<file path="src/rtl/uart_spi_bridge.sv">
// rtl/uart_spi_bridge.sv - framed UART byte stream to 24-bit SPI register writes
module uart_spi_bridge #(
    parameter int          CLKS_PER_HALF_SCK = 4,
    parameter logic [7:0]  SYNC_BYTE         = 8'hA5,
    parameter int          TIMEOUT_CLKS      = 1740
) (
    input  logic       i_Clock,
    input  logic       i_Reset,
    input  logic       i_Rx_DV,
    input  logic [7:0] i_Rx_Byte,
    output logic       o_SEN,
    output logic       o_SCK,
    output logic       o_SDAT,
    output logic       o_Busy,
    output logic       o_Cmd_Done,
    output logic       o_Err_Timeout,
    output logic       o_Err_Overflow
);
    localparam int CW = $clog2(CLKS_PER_HALF_SCK);
    localparam int TW = $clog2(TIMEOUT_CLKS);
    localparam logic [CW-1:0] HALF_LAST = CW'(CLKS_PER_HALF_SCK - 1);
    localparam logic [TW-1:0] GAP_LAST  = TW'(TIMEOUT_CLKS - 1);

    typedef enum logic [1:0] {P_SYNC, P_ADDR, P_DHI, P_DLO} p_state_t;
    typedef enum logic [2:0] {S_IDLE, S_SETUP, S_SHIFT, S_HOLD, S_GAP} e_state_t;

    p_state_t        p_state, p_next;
    logic [TW-1:0]   gap_cnt, gap_next;
    logic [7:0]      addr_q, dhi_q;
    logic            frame_done, gap_expired;

    logic            pend_valid;
    logic [23:0]     pend_word;
    logic            eng_load;

    e_state_t        e_state, e_next;
    logic [CW-1:0]   e_cnt, e_cnt_next;
    logic [4:0]      bit_idx, bit_idx_next;
    logic [23:0]     shreg, shreg_next;
    logic            sen_next, sck_next, sdat_next, done_next;

    // Parser: a byte always beats a gap timeout landing in the same cycle.
    always_comb begin
        p_next      = p_state;
        gap_next    = gap_cnt;
        frame_done  = 1'b0;
        gap_expired = 1'b0;
        if (i_Rx_DV) begin
            gap_next = '0;
            case (p_state)
                P_SYNC:  if (i_Rx_Byte == SYNC_BYTE) p_next = P_ADDR;
                P_ADDR:  p_next = P_DHI;
                P_DHI:   p_next = P_DLO;
                default: begin
                    p_next     = P_SYNC;
                    frame_done = 1'b1;
                end
            endcase
        end else if (p_state != P_SYNC) begin
            if (gap_cnt == GAP_LAST) begin
                gap_expired = 1'b1;
                p_next      = P_SYNC;
                gap_next    = '0;
            end else begin
                gap_next = gap_cnt + 1'b1;
            end
        end
    end

    always_ff @(posedge i_Clock) begin
        if (i_Reset) begin
            p_state <= P_SYNC;
            gap_cnt <= '0;
            addr_q  <= '0;
            dhi_q   <= '0;
        end else begin
            p_state <= p_next;
            gap_cnt <= gap_next;
            if (i_Rx_DV && p_state == P_ADDR) addr_q <= i_Rx_Byte;
            if (i_Rx_DV && p_state == P_DHI)  dhi_q  <= i_Rx_Byte;
        end
    end

    // Engine: every SCK edge and SDAT change falls on a half-period boundary.
    always_comb begin
        e_next       = e_state;
        e_cnt_next   = e_cnt;
        bit_idx_next = bit_idx;
        shreg_next   = shreg;
        sen_next     = o_SEN;
        sck_next     = o_SCK;
        sdat_next    = o_SDAT;
        done_next    = 1'b0;
        eng_load     = 1'b0;
        case (e_state)
            S_IDLE: begin
                if (pend_valid) begin
                    eng_load   = 1'b1;
                    shreg_next = pend_word;
                    sen_next   = 1'b0;
                    sdat_next  = pend_word[23];
                    e_cnt_next = '0;
                    e_next     = S_SETUP;
                end
            end
            S_SETUP: begin
                if (e_cnt == HALF_LAST) begin
                    e_cnt_next   = '0;
                    sck_next     = 1'b1;
                    bit_idx_next = '0;
                    e_next       = S_SHIFT;
                end else begin
                    e_cnt_next = e_cnt + 1'b1;
                end
            end
            S_SHIFT: begin
                if (e_cnt == HALF_LAST) begin
                    e_cnt_next = '0;
                    if (o_SCK) begin
                        sck_next = 1'b0;
                        if (bit_idx == 5'd23) begin
                            sdat_next = 1'b0;
                            e_next    = S_HOLD;
                        end else begin
                            sdat_next    = shreg[22];
                            shreg_next   = {shreg[22:0], 1'b0};
                            bit_idx_next = bit_idx + 1'b1;
                        end
                    end else begin
                        sck_next = 1'b1;
                    end
                end else begin
                    e_cnt_next = e_cnt + 1'b1;
                end
            end
            S_HOLD: begin
                if (e_cnt == HALF_LAST) begin
                    e_cnt_next = '0;
                    sen_next   = 1'b1;
                    e_next     = S_GAP;
                end else begin
                    e_cnt_next = e_cnt + 1'b1;
                end
            end
            default: begin
                if (e_cnt == HALF_LAST) begin
                    e_cnt_next = '0;
                    done_next  = 1'b1;
                    e_next     = S_IDLE;
                end else begin
                    e_cnt_next = e_cnt + 1'b1;
                end
            end
        endcase
    end

    always_ff @(posedge i_Clock) begin
        if (i_Reset) begin
            e_state        <= S_IDLE;
            e_cnt          <= '0;
            bit_idx        <= '0;
            shreg          <= '0;
            o_SEN          <= 1'b1;
            o_SCK          <= 1'b0;
            o_SDAT         <= 1'b0;
            o_Cmd_Done     <= 1'b0;
            pend_valid     <= 1'b0;
            pend_word      <= '0;
            o_Busy         <= 1'b0;
            o_Err_Timeout  <= 1'b0;
            o_Err_Overflow <= 1'b0;
        end else begin
            e_state        <= e_next;
            e_cnt          <= e_cnt_next;
            bit_idx        <= bit_idx_next;
            shreg          <= shreg_next;
            o_SEN          <= sen_next;
            o_SCK          <= sck_next;
            o_SDAT         <= sdat_next;
            o_Cmd_Done     <= done_next;
            o_Err_Timeout  <= gap_expired;
            o_Err_Overflow <= frame_done && pend_valid && !eng_load;
            o_Busy         <= (frame_done && (!pend_valid || eng_load))
                              || (pend_valid && !eng_load) || (e_next != S_IDLE);
            // A slot freed by the engine this cycle can be refilled immediately.
            if (frame_done && (!pend_valid || eng_load)) begin
                pend_valid <= 1'b1;
                pend_word  <= {addr_q, dhi_q, i_Rx_Byte};
            end else if (eng_load) begin
                pend_valid <= 1'b0;
            end
        end
    end
endmodule

</file>
<file path="config.mk">
export PLATFORM = asap7
export DESIGN_NAME = uart_spi_bridge
export DESIGN_NICKNAME = d
export VERILOG_FILES = /design/src/rtl/uart_spi_bridge.sv
export SDC_FILE = /design/constraint.sdc
export NUM_CORES = 1
export LEC_CHECK = 0
export BUFFER_PORTS_ARGS = -buffer_cell BUFx2_ASAP7_75t_R
export CORE_ASPECT_RATIO = 1.2
export CORE_MARGIN = 1.5
export CORE_UTILIZATION = 35
export CORNER = BC
export DETAILED_ROUTE_END_ITERATION = 7
export GPL_ROUTABILITY_DRIVEN = 0
export PLACE_DENSITY = 0.54
export SLEW_MARGIN = 30
export SYNTH_ARGS = -nofsm -noshare
export SYNTH_HDL_FRONTEND = slang
export SYNTH_SLANG_ARGS = --single-unit
</file>
<file path="constraint.sdc">
# times in ps, capacitances in fF
create_clock -name i_Clock -period 240 [get_ports i_Clock]
set_input_delay 12 -clock i_Clock [delete_from_list [all_inputs] [get_ports i_Clock]]
set_output_delay 12 -clock i_Clock [all_outputs]
set_load 0.5 [all_outputs]
</file>
# After elaboration in Yosys (flattened, before gate mapping)
# Index checks and enable logic that the tools add are counted.
[classes]
n_bitwise = 1
reduce_logical = 31
muxes = 46
n_eq_ne = 16
addsub = 3
[ops]
columns = ["cell", "n"]
rows = [
  ["23-bit two-way mux", 4],
  ["23-bit one-hot mux with 2 select lines", 1],
  ["3-bit two-way mux", 7],
  ["5-bit two-way mux", 4],
  ["1-bit two-way mux", 16],
  ["2-bit two-way mux", 7],
  ["2-bit nonzero test", 7],
  ["2-bit inequality test, second input constant", 6],
  ["3-bit one-hot mux with 4 select lines", 1],
  ["11-bit by 1-bit adder with 11-bit output, second input constant", 1],
  ["11-bit equality test, second input constant", 1],
  ["11-bit two-way mux", 1],
  ["5-bit one-hot mux with 2 select lines", 1],
  ["5-bit AND reduction", 2],
  ["3-bit AND reduction", 3],
  ["8-bit equality test, second input constant", 1],
  ["3-bit by 2-bit equality test with 1-bit output, second input constant", 2],
  ["1-bit logical AND", 6],
  ["1-bit one-hot mux with 2 select lines", 3],
  ["2-bit one-hot mux with 3 select lines", 1],
  ["3-bit OR reduction", 2],
  ["5-bit by 1-bit adder with 5-bit output, second input constant", 1],
  ["5-bit equality test, second input constant", 1],
  ["5-bit OR reduction", 1],
  ["other kinds (13)", 17],
]
[totals]
output_inout_bits = 7
wordCells = 114
register_bits = 94
input_bits = 11

# Longest topological paths before layout
# Gate-level depths: netlist (run 1).
[depth]
ltp_word = 7
ltp_mapped = 8
ltp_nobuf = 5

# Worst setup path before layout (run 1)
# OpenSTA, ideal clock, no wires.
[synth_timing]
path_type = "register to register"
start = "register e_state[2]"
end = "register shreg[16]"
arrival_time_ps = 196.1
required_time_ps = 224.9
setup_slack_ps = 28.9
path_buffers = 3
synth_period_minus_slack_ps = 211.1
stages_incl_launch_ff = 9
setup_ps = 15.1
path_cell_list = "DFFHQNx1 > BUFx4f > NAND2x2 > OR5x1 > BUFx3 > AOI22x1 > BUFx3 > OA211x2 > OA21x2"
[synth_via]
elab_chain_cells = 3
elab_cells_between_ends = 9
cone_classes = "eq/ne: 5; mux: 1; reduce/logical: 3"
[synth_rtl]
columns = ["item", "line", "text"]
rows = [
  ["start, declared", "36", "e_state_t e_state, e_next;"],
  ["start signal, assigned", "173", "e_state <= e_next;"],
  ["3-bit by 2-bit equality test with 1-bit output or 3-bit logical NOT (tied branches)", "95", "case (e_state)"],
  ["2-bit inequality test (no source line) or 2-bit nonzero test (tied branches)", "--", ""],
  ["5-bit AND reduction (no source line)", "--", ""],
  ["end signal, assigned", "176", "shreg <= shreg_next;"],
  ["end, declared", "39", "logic [23:0] shreg, shreg_next;"],
]
# Parallel ways exist; a longest one is shown, timed or not.
# A chain may end at the register's enable or synchronous reset.

# Worst setup path in the final report (run 1)
[layout_timing]
start = "register e_state[2]"
end = "register shreg[15]"
# The elaborated chain is that of the path after synthesis.

==> summary.txt, run 1 <==
Pwr
  • Peak supply drop: 0.00410 V
  • Pwr per Cell Area: 14800 mW/mm2
  • Power, Total: 1.01 mW
  • Leakage power: 44.6 nW

Detailed routing
  • Initial DRT Pass Iterations: 2
  • Routed WL per cell: 1.72 um
  • Remaining DRCs: 0
  • Routed Wire Length: 1040 um
  • Vias per cell: 6.54
  • First DRT Iteration DRCs: 158
  • Via count: 3937
  • Antenna Nets Post-Route: 0

Yosys
  • Prevailing post-synth register cell: DFFHQNx1
  • Synth Net Count: 472
  • Post-Syn Area: 61.0 um2
  • Main area contributors after synthesis: DFFHQNx1, OA211x2, NAND2x1
  • Synth Instances: 461
  • Post-Syn Area per Cell: 0.132 um2
  • Share of the synthesized area in the top cell type: 0.449
  • Most frequent cells after synthesis: DFFHQNx1, NAND2x1, OA211x2
  • Register area share after synthesis: 0.449
  • Top-count cell post-synth: DFFHQNx1
  • Post-synth cell types: 30
  • Post-synthesis register bit count: 94
  • Synth area leader: DFFHQNx1
  • Post-synth ARST share: 0
  • Syn. warnings: 1

Clocking
  • Clock root buffer: BUFx4
  • CTS H-tree depth: 3
  • Clock slew at reported path FFs: 21 ps
  • Worst skew pair latency: 49 ps
  • # resized after CTS: 0
  • CTS Buf Count: 9
  • Post-CTS Setup Bufs: 0
  • Clock sinks: 94
  • Clock buffer depth: 2
  • CTS tree: built

Run
  • Max-cap violations: 0

Cells and area
  • # nets final: 502
  • Layout Utilization: 0.394
  • Fin area: 68.0 um2
  • Final std cells w/o fill: 602
  • Share of layout cells above drive strength 1: 0.363
  • N_diodes: 0
  • Synthesis-to-finish area growth: 11.3%

Die
  • Rows: 53
  • Initial Util: 0.354
  • Total die area: 263 um2
  • Io pins: 18
  • Die width: 15.1 um
  • Core area: 172 um2
  • Chip Height: 17.5 um

Worst setup path
  • Critical path buffers and inverters: 1
  • CP endpoint kind: flop
  • Crit-path max cell delay: 60 ps
  • Critical path's slowest cell: DFFHQNx1
  • CP Class: flop to flop
  • Worst EP arrival: 268 ps
  • CP required: 290 ps
  • CP delay by family, top: compound AO/OA/AOI/OAI gates
  • Critical Path Source Type: flop
  • Cell Chain, Critical Path: NAND3x1, OR2x2, AOI22x1, BUFx6f, OA211x2, OA21x2
  • Worst-path fanout max: 28

Timing
  • Setup Viol. Count Final: 0
  • Max Slew Vio Count: 0
  • Clock skew: 3.60 ps
  • Final period util: 0.908
  • Tightest Pin Transition: 103 ps
  • Maximum operating frequency: 4590 MHz
  • Unrepaired setup endpoints after global routing: no
  • Setup TNS: 0 ps
  • Slew headroom: 0.678
  • Fin. Hold Viols: 0
  • Final min period: 218 ps

Placement
  • Post-DP HPWL: 672 um
  • Port Buffers: 17
  • Dpl cell area: 64.3 um2
  • Inst Count DP: 565

Status
  • Outcome: finished clean

GRT
  • Vias in the first global route: 3603
  • Grt total ovfl: 0
  • First-pass GRT wire length: 1690 um
  • Largest net degree at the start of global routing: 46
  • Gr usage total: 0.0495

Worst hold path
  • Hold/Removal Path Class: input port to flop
logic make-up (layout without fill, tap and decap cells):
| logic type | Yosys count | count (layout) | synth area share |
|---|---|---|---|
| AND/OR/NAND/NOR | 163 | 163 | 0.243 |
| XOR/XNOR | 4 | 4 | 0.0105 |
| buffers and inverters | 84 | 119 | 0.0784 |
| flip-flops | 94 | 94 | 0.449 |
| AO/OA/AOI/OAI | 116 | 116 | 0.219 |
registers in the layout, summed over array words and instances (netlist names):
| register | count |
|---|---|
| bit_idx | 5 |
| dhi_q | 8 |
| o_SDAT | 1 |
| o_SCK | 1 |
| o_Cmd_Done | 1 |
| o_Err_Timeout | 1 |
| gap_cnt | 11 |
| pend_valid | 1 |
| o_Busy | 1 |
| pend_word | 24 |
| e_cnt | 2 |
| o_SEN | 1 |
| o_Err_Overflow | 1 |
| addr_q | 8 |
| p_state | 2 |
| shreg | 23 |
| e_state | 3 |
worst register-to-register path: cells and delay by family, from the launching register on:
family | cells | stage delay (ps)
AO/OA/AOI/OAI | 3 | 79
flip-flops | 1 | 60
AND/OR/NAND/NOR | 2 | 57
buffers and inverters | 1 | 23
final cells by class:
cell class              count  area [um2]
clock buffers              12        1.50
clock inverters             4       0.642
fillers                   837         104
inverters                  52        2.27
multi-input cells         283        28.8
flip-flops and latches     94        27.4
well taps                 106        3.09
repair buffers             51        4.20
placed cells by master (no fill, tap or decap), drive strengths merged, types with 4 or more instances in the layout:
master and instances:
DFFHQN 94, NAND2 76, OA211 67, BUF 63
INV 55, NOR2 34, OA21 26, OR3 13
AND3 10, OR2 8, AO21 6, OAI21 6
OR4 5, AND2 5, OR5 4, AOI21 4
power by group:
group / switching, mW / internal [mW] / total, mW
Sequential: 0.000114 / 0.586 / 0.586
Clock: 0.221 / 0.171 / 0.392
Combinational: 0.0185 / 0.0124 / 0.0309
Total: 0.239 / 0.769 / 1.01
per-layer routing:
layer | track usage | up-vias | routed length (um)
M1 | - | 1615 | -
M2 | 0.111 | 2198 | 457
M3 | 0.0975 | 104 | 503
M4 | 0.0145 | 20 | 48
M5 | 0.0178 | 0 | 27
M6 | 0 | 0 | 0
M7 | 0 | - | 0
repair_timing:
item / 4_1_cts / 5_1_grt
endpoints found under the setup margin: 0 / 0
hold endpoints to repair: 36 / 0
hold buffers: 21 / 0
metrics by stage:
step                      hold slack [ps]  setup WS (ps)
final                                4.77           22.1
after global routing                 1.56           18.5
after floorplan                      19.4           28.9
after detailed placement             39.9           25.3
after CTS                            1.70           27.4
after global placement               39.1           28.3
worst paths after layout:
check	start	slack (ps)	end	cells past startpoint
worst max-delay path	e_state[2]	22	shreg[15]	6
worst max register to register	e_state[2]	22	shreg[15]	6
worst min register to register	bit_idx[3]	44	bit_idx[3]	1
worst min-delay path	i_Rx_DV	5	p_state[1]	4
No activity file was read; power rests on OpenSTA's default activity.
==> inputs of run 2 (changes only) <==
--- a/config.mk
+++ b/config.mk
@@ -8,11 +8,11 @@
 export BUFFER_PORTS_ARGS = -buffer_cell BUFx2_ASAP7_75t_R
 export CORE_ASPECT_RATIO = 1.2
 export CORE_MARGIN = 1.5
-export CORE_UTILIZATION = 35
+export CORE_UTILIZATION = 45
 export CORNER = BC
 export DETAILED_ROUTE_END_ITERATION = 7
 export GPL_ROUTABILITY_DRIVEN = 0
-export PLACE_DENSITY = 0.54
+export PLACE_DENSITY = 0.65
 export SLEW_MARGIN = 30
 export SYNTH_ARGS = -nofsm -noshare
 export SYNTH_HDL_FRONTEND = slang
==> run 2 against run 1 <==
Compared with the run above: sequential power hardly changed; utilization grew 12 points; setup slack better by 0.63 ps; sequential share of layout area is 0.59 points higher; clock-buffer cell count grew 1; register-to-register slack hardly changed; clock skew is 0.40 ps lower; critical path depth unchanged; hold slack lost 0.097 ps; via count down 2.0%; non-clock buffer count is 2 lower; die area fell by 18%; highest routed layer unchanged.
==> summary.txt, run 2 (synthesized netlist as in run 1, its figures left out) <==
Worst setup path
  • RR Endpoint: shreg[1]
  • CP delay by family, top: simple AND/OR/NAND/NOR gates
  • Worst-path fanout max: 45 (+61%)
  • Worst EP arrival: 258 ps (-10 ps)
  • CP endpoint kind: flop
  • Critical Path Source Type: flop
  • Critical path buffers and inverters: 1 (unchanged)
  • Crit-path max cell delay: 59 ps (about the same)
  • Cell Chain, Critical Path: NAND2x2, NOR2x1, BUFx6f, NAND2x1, OA211x2, OA21x2
  • Flop-to-flop setup slack: 23 ps (about the same)
  • RR Startpoint: e_state[0]
  • Critical path's slowest cell: DFFHQNx1
  • CP required: 281 ps (-9 ps)
  • CP Class: flop to flop
  • FF-to-FF path depth: 6 (unchanged)

Cells and area
  • Largest Register: pend_word
  • Fin area: 67.0 um2 (-1.4%)
  • Final std cells w/o fill: 586 (-2.7%)
  • Area of the multi-input gates: 28.8 um2 (unchanged)
  • FF+latch area: 27.4 um2 (unchanged)
  • Biggest regs: pend_word x24, shreg x23, gap_cnt x11
  • Fill cells: 654 (-22%)
  • N_diodes: 0 (unchanged)
  • Commonest non-fill, non-tap cells in the layout: DFFHQNx1, NAND2x1, OA211x2
  • Max FFs per register: 24 (unchanged)
  • Synthesis-to-finish area growth: 9.75%
  • Commonest non-fill, non-tap cell in the layout: DFFHQNx1
  • # nets final: 500 (-0.40%)
  • Share of layout cells above drive strength 1: 0.360 (-0.00258)

Die
  • Chip Height: 15.8 um (-9.8%)
  • Initial Util: 0.464 (+0.110)
  • Io pins: 18 (unchanged)
  • Total die area: 215 um2 (-18%)
  • Die width: 13.6 um (-9.5%)
  • Rows: 46 (-13%)
  • Core area: 131 um2 (-24%)

Pwr
  • Pwr per Cell Area: 14600 mW/mm2 (-1.9%)
  • Power, Total: 0.975 mW (-3.3%)
  • Leakage power: 44.2 nW (-0.81%)
  • Peak supply drop: 0.00546 V (+33%)

Timing
  • Maximum operating frequency: 4600 MHz (+0.29%)
  • Final period util: 0.905 (-0.00264)
  • Max Slew Vio Count: 0 (unchanged)
  • Fin. Hold Viols: 0 (unchanged)
  • Setup Viol. Count Final: 0 (unchanged)
  • Unrepaired setup endpoints after global routing: no
  • Setup TNS: 0 ps (unchanged)
  • Hold_ws: 4.67 ps (-0.0966 ps)
  • Final min period: 217 ps (-0.634 ps)
  • Clock skew: 3.21 ps (-0.396 ps)
  • Slew headroom: 0.547 (-0.132)
  • Tightest Pin Transition: 145 ps (+42.1 ps)

Detailed routing
  • Routed WL per cell: 1.65 um (-4.1%)
  • First DRT Iteration DRCs: 129 (-18%)
  • Vias per cell: 6.59 (+0.70%)
  • Remaining DRCs: 0 (unchanged)
  • Via count: 3859 (-2.0%)
  • Initial DRT Pass Iterations: 3 (+1)
  • Antenna Nets Post-Route: 0 (unchanged)
  • Routed Wire Length: 968 um (-6.7%)

Clocking
  • CTS Buf Count: 9 (unchanged)
  • Clock slew at reported path FFs: 21 ps (about the same)
  • CTS H-tree depth: 3 (unchanged)
  • Clock buffer depth: 2 (unchanged)
  • Clock root buffer: BUFx4
  • CTS tree: built
  • # resized after CTS: 0 (unchanged)
  • Clock sinks: 94 (unchanged)
  • Worst skew pair latency: 49 ps (about the same)

Worst hold path
  • Hold/Removal Path Class: input port to flop
  • Hold endpoint: p_state[1]
  • Hold_sp: i_Rx_DV
  • Cell depth of the worst hold path: 4 (unchanged)

GRT
  • Gr usage total: 0.0579 (+0.00838)
  • Global routing M4 resource utilization: 0.0146 (+0.000149)
  • Grt total ovfl: 0 (unchanged)
  • Largest net degree at the start of global routing: 69 (+50%)
  • M3 usage: 0.115 (+0.0179)
  • Layer with the highest usage: M2
  • M2 usage: 0.128 (+0.0167)
  • Vias in the first global route: 3598 (-0.14%)
  • First-pass GRT wire length: 1620 um (-4.3%)

Placement
  • Inst Count DP: 548 (-3.0%)
  • Port Buffers: 17 (unchanged)
  • Post-DP HPWL: 641 um (-4.6%)
  • Dpl cell area: 63.6 um2 (-1.0%)

Run
  • Max-cap violations: 0 (unchanged)

Status
  • Outcome: finished clean
[run 2: changes by cell type in the layout (fill, tap and decap cells not counted)]
cell | previous run | this run
INVx5 | 1 | 3
BUFx4f | 1 | 2
CKINVDCx6p67 | 1 | 0
INVx6 | 1 | 0
BUFx3 | 8 | 5
INVx3 | 1 | 0
BUFx12 | 2 | 1
BUFx2 | 38 | 40
[run 2: final cells by class]
| cell class | count | area share |
|---|---|---|
| Multi-Input combinational cell | 283 | 0.431 |
| Sequential cell | 94 | 0.409 |
| Timing Repair Buffer | 49 | 0.0599 |
| Tap cell | 92 | 0.0401 |
| Inverter | 52 | 0.0340 |
| Clock buffer | 13 | 0.0218 |
| Clock inverter | 3 | 0.00457 |
[run 2: worst min-delay path: stages]
cell     delay [ps]
BUFx2            10
BUFx2            16
OAI21x1           6
OA211x2          21
[run 2: report_power, final]
group          leakage [nW]  internal (mW)  switching, mW  total, mW
Combinational          27.4         0.0111         0.0178     0.0289
Sequential             15.5          0.586       0.000112      0.586
Clock                  1.38          0.153          0.207      0.361
Total                  44.2          0.750          0.225      0.975
[run 2: how the worst max path moves through the flow]
stage / to / cells after the start / start
global route: shreg[10] / 6 / e_state[2]
CTS: shreg[10] / 6 / e_state[2]
floorplan: shreg[16] / 8 / e_state[2]
global placement: shreg[10] / 6 / e_state[2]
detailed placement: shreg[10] / 6 / e_state[2]
finish: shreg[1] / 6 / e_state[0]
[run 2: repair_timing]
item	CTS	global route
setup buffers	0	0
endpoints found under the hold margin	37	0
endpoints found under the setup margin	0	0
hold buffers	22	0
[run 2: metal layers]
layer  routed length [um]  part of all wire  vias up
M7                      0                 0        -
M6                      0                 0        0
M5                     30             0.031        0
M4                     43             0.044       25
M3                    489              0.51      112
M2                    405              0.42     2111
M1                      -                 -     1611
[run 2: per-stage QoR]
step | setup WS [ps] | util
after floorplan | 28.9 | -
after global placement | 27.0 | 0.484
after detailed placement | 24.4 | 0.484
after CTS | 27.8 | 0.510
after global routing | 19.0 | 0.510
final | 22.7 | 0.510
==> inputs of run 3 (changes only) <==
--- a/config.mk
+++ b/config.mk
@@ -6,6 +6,7 @@
 export NUM_CORES = 1
 export LEC_CHECK = 0
 export BUFFER_PORTS_ARGS = -buffer_cell BUFx2_ASAP7_75t_R
+export CAP_MARGIN = 25
 export CORE_ASPECT_RATIO = 1.2
 export CORE_MARGIN = 1.5
 export CORE_UTILIZATION = 45
@@ -13,6 +14,7 @@
 export DETAILED_ROUTE_END_ITERATION = 7
 export GPL_ROUTABILITY_DRIVEN = 0
 export PLACE_DENSITY = 0.65
+export REMOVE_ABC_BUFFERS = 1
 export SLEW_MARGIN = 30
 export SYNTH_ARGS = -nofsm -noshare
 export SYNTH_HDL_FRONTEND = slang
==> run 3 against run 2 <==
Compared with the run above: highest routed layer unchanged; hold slack gained 0.46 ps; register-to-register slack about the same; wire length grew 3.8%; non-clock buffer count is 1 lower; sequential cell count unchanged.
==> summary.txt, run 3 (synthesized netlist as in run 1, its figures left out) <==
Status
  • Outcome: finished clean

Die
  • Initial Util: 0.464 (unchanged)
  • Chip Height: 15.8 um (unchanged)
  • Rows: 46 (unchanged)
  • Core area: 131 um2 (unchanged)
  • Io pins: 18 (unchanged)
  • Total die area: 215 um2 (unchanged)
  • Die width: 13.6 um (unchanged)

GRT
  • Gr usage total: 0.0600 (+0.00214)
  • Largest net degree at the start of global routing: 69 (unchanged)
  • Grt total ovfl: 0 (unchanged)
  • Vias in the first global route: 3729 (+3.6%)
  • First-pass GRT wire length: 1680 um (+3.8%)

Timing
  • Final period util: 0.905 (about the same)
  • Fin. Hold Viols: 0 (unchanged)
  • Setup Viol. Count Final: 0 (unchanged)
  • Setup slack after layout: 22.8 ps (+0.0879 ps)
  • Maximum operating frequency: 4600 MHz (about the same)
  • Slew headroom: 0.604 (+0.0570)
  • Tightest Pin Transition: 127 ps (-18.2 ps)
  • Final min period: 217 ps (-0.0879 ps)
  • Unrepaired setup endpoints after global routing: no
  • Max Slew Vio Count: 0 (unchanged)
  • Clock skew: 3.15 ps (-0.0581 ps)

Detailed routing
  • Via count: 3921 (+1.6%)
  • WL M3: 511 um (+4.5%)
  • Antenna Nets Post-Route: 0 (unchanged)
  • Vias per cell: 6.71 (+2.0%)
  • First DRT Iteration DRCs: 77 (-40%)
  • Routed WL per cell: 1.72 um (+4.2%)
  • WL M4: 48 um (+12%)
  • DRT M2 WL: 419 um (+3.5%)
  • Initial DRT Pass Iterations: 4 (+1)
  • Routed Wire Length: 1010 um (+3.8%)
  • Remaining DRCs: 0 (unchanged)

Run
  • Max-cap violations: 0 (unchanged)

Worst hold path
  • Cell depth of the worst hold path: 4 (unchanged)
  • Hold/Removal Path Class: input port to flop

Cells and area
  • Fill cells: 679 (+3.8%)
  • N_diodes: 0 (unchanged)
  • # nets final: 499 (-0.20%)
  • Share of layout cells above drive strength 1: 0.358 (-0.00260)
  • Commonest non-fill, non-tap cells in the layout: DFFHQNx1, NAND2x1, OA211x2
  • Max FFs per register: 24 (unchanged)
  • Final std cells w/o fill: 584 (-0.34%)
  • Layout Utilization: 0.518 (+0.00887)
  • Biggest regs: pend_word x24, shreg x23, gap_cnt x11
  • FF+latch area: 27.4 um2 (unchanged)
  • Synthesis-to-finish area growth: 11.7%
  • Largest Register: pend_word
  • Area of the multi-input gates: 28.8 um2 (unchanged)
  • Commonest non-fill, non-tap cell in the layout: DFFHQNx1

Worst setup path
  • Critical Path Source Type: flop
  • Worst EP arrival: 258 ps (about the same)
  • CP Class: flop to flop
  • Worst-path fanout max: 24 (-47%)
  • CP required: 281 ps (about the same)
  • CP endpoint kind: flop
  • FF-to-FF path depth: 6 (unchanged)

Clocking
  • # resized after CTS: 0 (unchanged)
  • Clock buffer depth: 2 (unchanged)
  • Worst skew pair latency: 49 ps (about the same)
  • Clock slew at reported path FFs: 21 ps (about the same)
  • CTS H-tree depth: 3 (unchanged)
  • Clock sinks: 94 (unchanged)
  • Clock root buffer: BUFx4
  • CTS Buf Count: 9 (unchanged)
  • CTS tree: built

Placement
  • Worst slack at placement: 24.9 ps (+0.440 ps)
  • Inst Count DP: 547 (-0.18%)
  • Post-DP HPWL: 638 um (-0.36%)
  • Port Buffers: 17 (unchanged)

Pwr
  • Leakage power: 45.4 nW (+2.8%)
  • Power, Total: 1.19 mW (+22%)
  • Pwr per Cell Area: 17400 mW/mm2 (+20%)
  • Peak supply drop: 0.00864 V (+58%)
## run 3: changes by cell type in the layout (fill, tap and decap cells not counted), sizes merged
cell  delta
INV      -3
BUF      +1
## run 3: repair_timing
item                                   CTS  global route
endpoints found under the hold margin   36             0
hold buffers                            22             0
setup buffers                            0             0
## run 3: cell type report
| cell class | count | share of cell area |
|---|---|---|
| Clock buffer | 15 | 0.0460 |
| Inverter | 52 | 0.0334 |
| Multi-Input combinational cell | 283 | 0.423 |
| Sequential cell | 94 | 0.402 |
| Tap cell | 92 | 0.0394 |
| Timing Repair Buffer | 48 | 0.0558 |
## run 3: layer usage
layer	track usage	vias up	share of wire
M1	-	1608	-
M3	0.120	113	0.51
M2	0.135	2179	0.42
M7	0	-	0
M4	0.0152	21	0.048
M5	0.0215	0	0.026
M6	0	0	0
## run 3: power breakdown
part	internal (mW)	total (mW)	switching (mW)
Sequential	0.586	0.586	0.000128
Combinational	0.0111	0.0291	0.0180
Clock	0.366	0.573	0.206
## run 3: worst max-delay path, stage by stage, from the launching register on
cell and delay, ps:
DFFHQNx1 62, NAND2x2 18, OR5x1 40, AOI22x1 18
BUFx6f 22, OA211x2 25, OA21x2 15
## run 3: metrics by stage
stage / area, um2 / hold slack, ps / TNS (ps)
4_1_cts: 68.1 / 3.24 / 0
6_report: 68.1 / 5.13 / 0
3_3_place_gp: 63.4 / 38.1 / 0
3_5_place_dp: 63.4 / 38.7 / 0
2_1_floorplan: 58.5 / 6.73 / -4019
5_1_grt: 68.1 / 3.63 / 0
## run 3: worst paths after layout
kind,startpoint,end,slack [ps]
worst max register to register,e_state[2],shreg[15],23
worst max-delay path,e_state[2],shreg[15],23
worst min register to register,bit_idx[3],bit_idx[3],43
worst min-delay path,i_Rx_DV,p_state[1],5
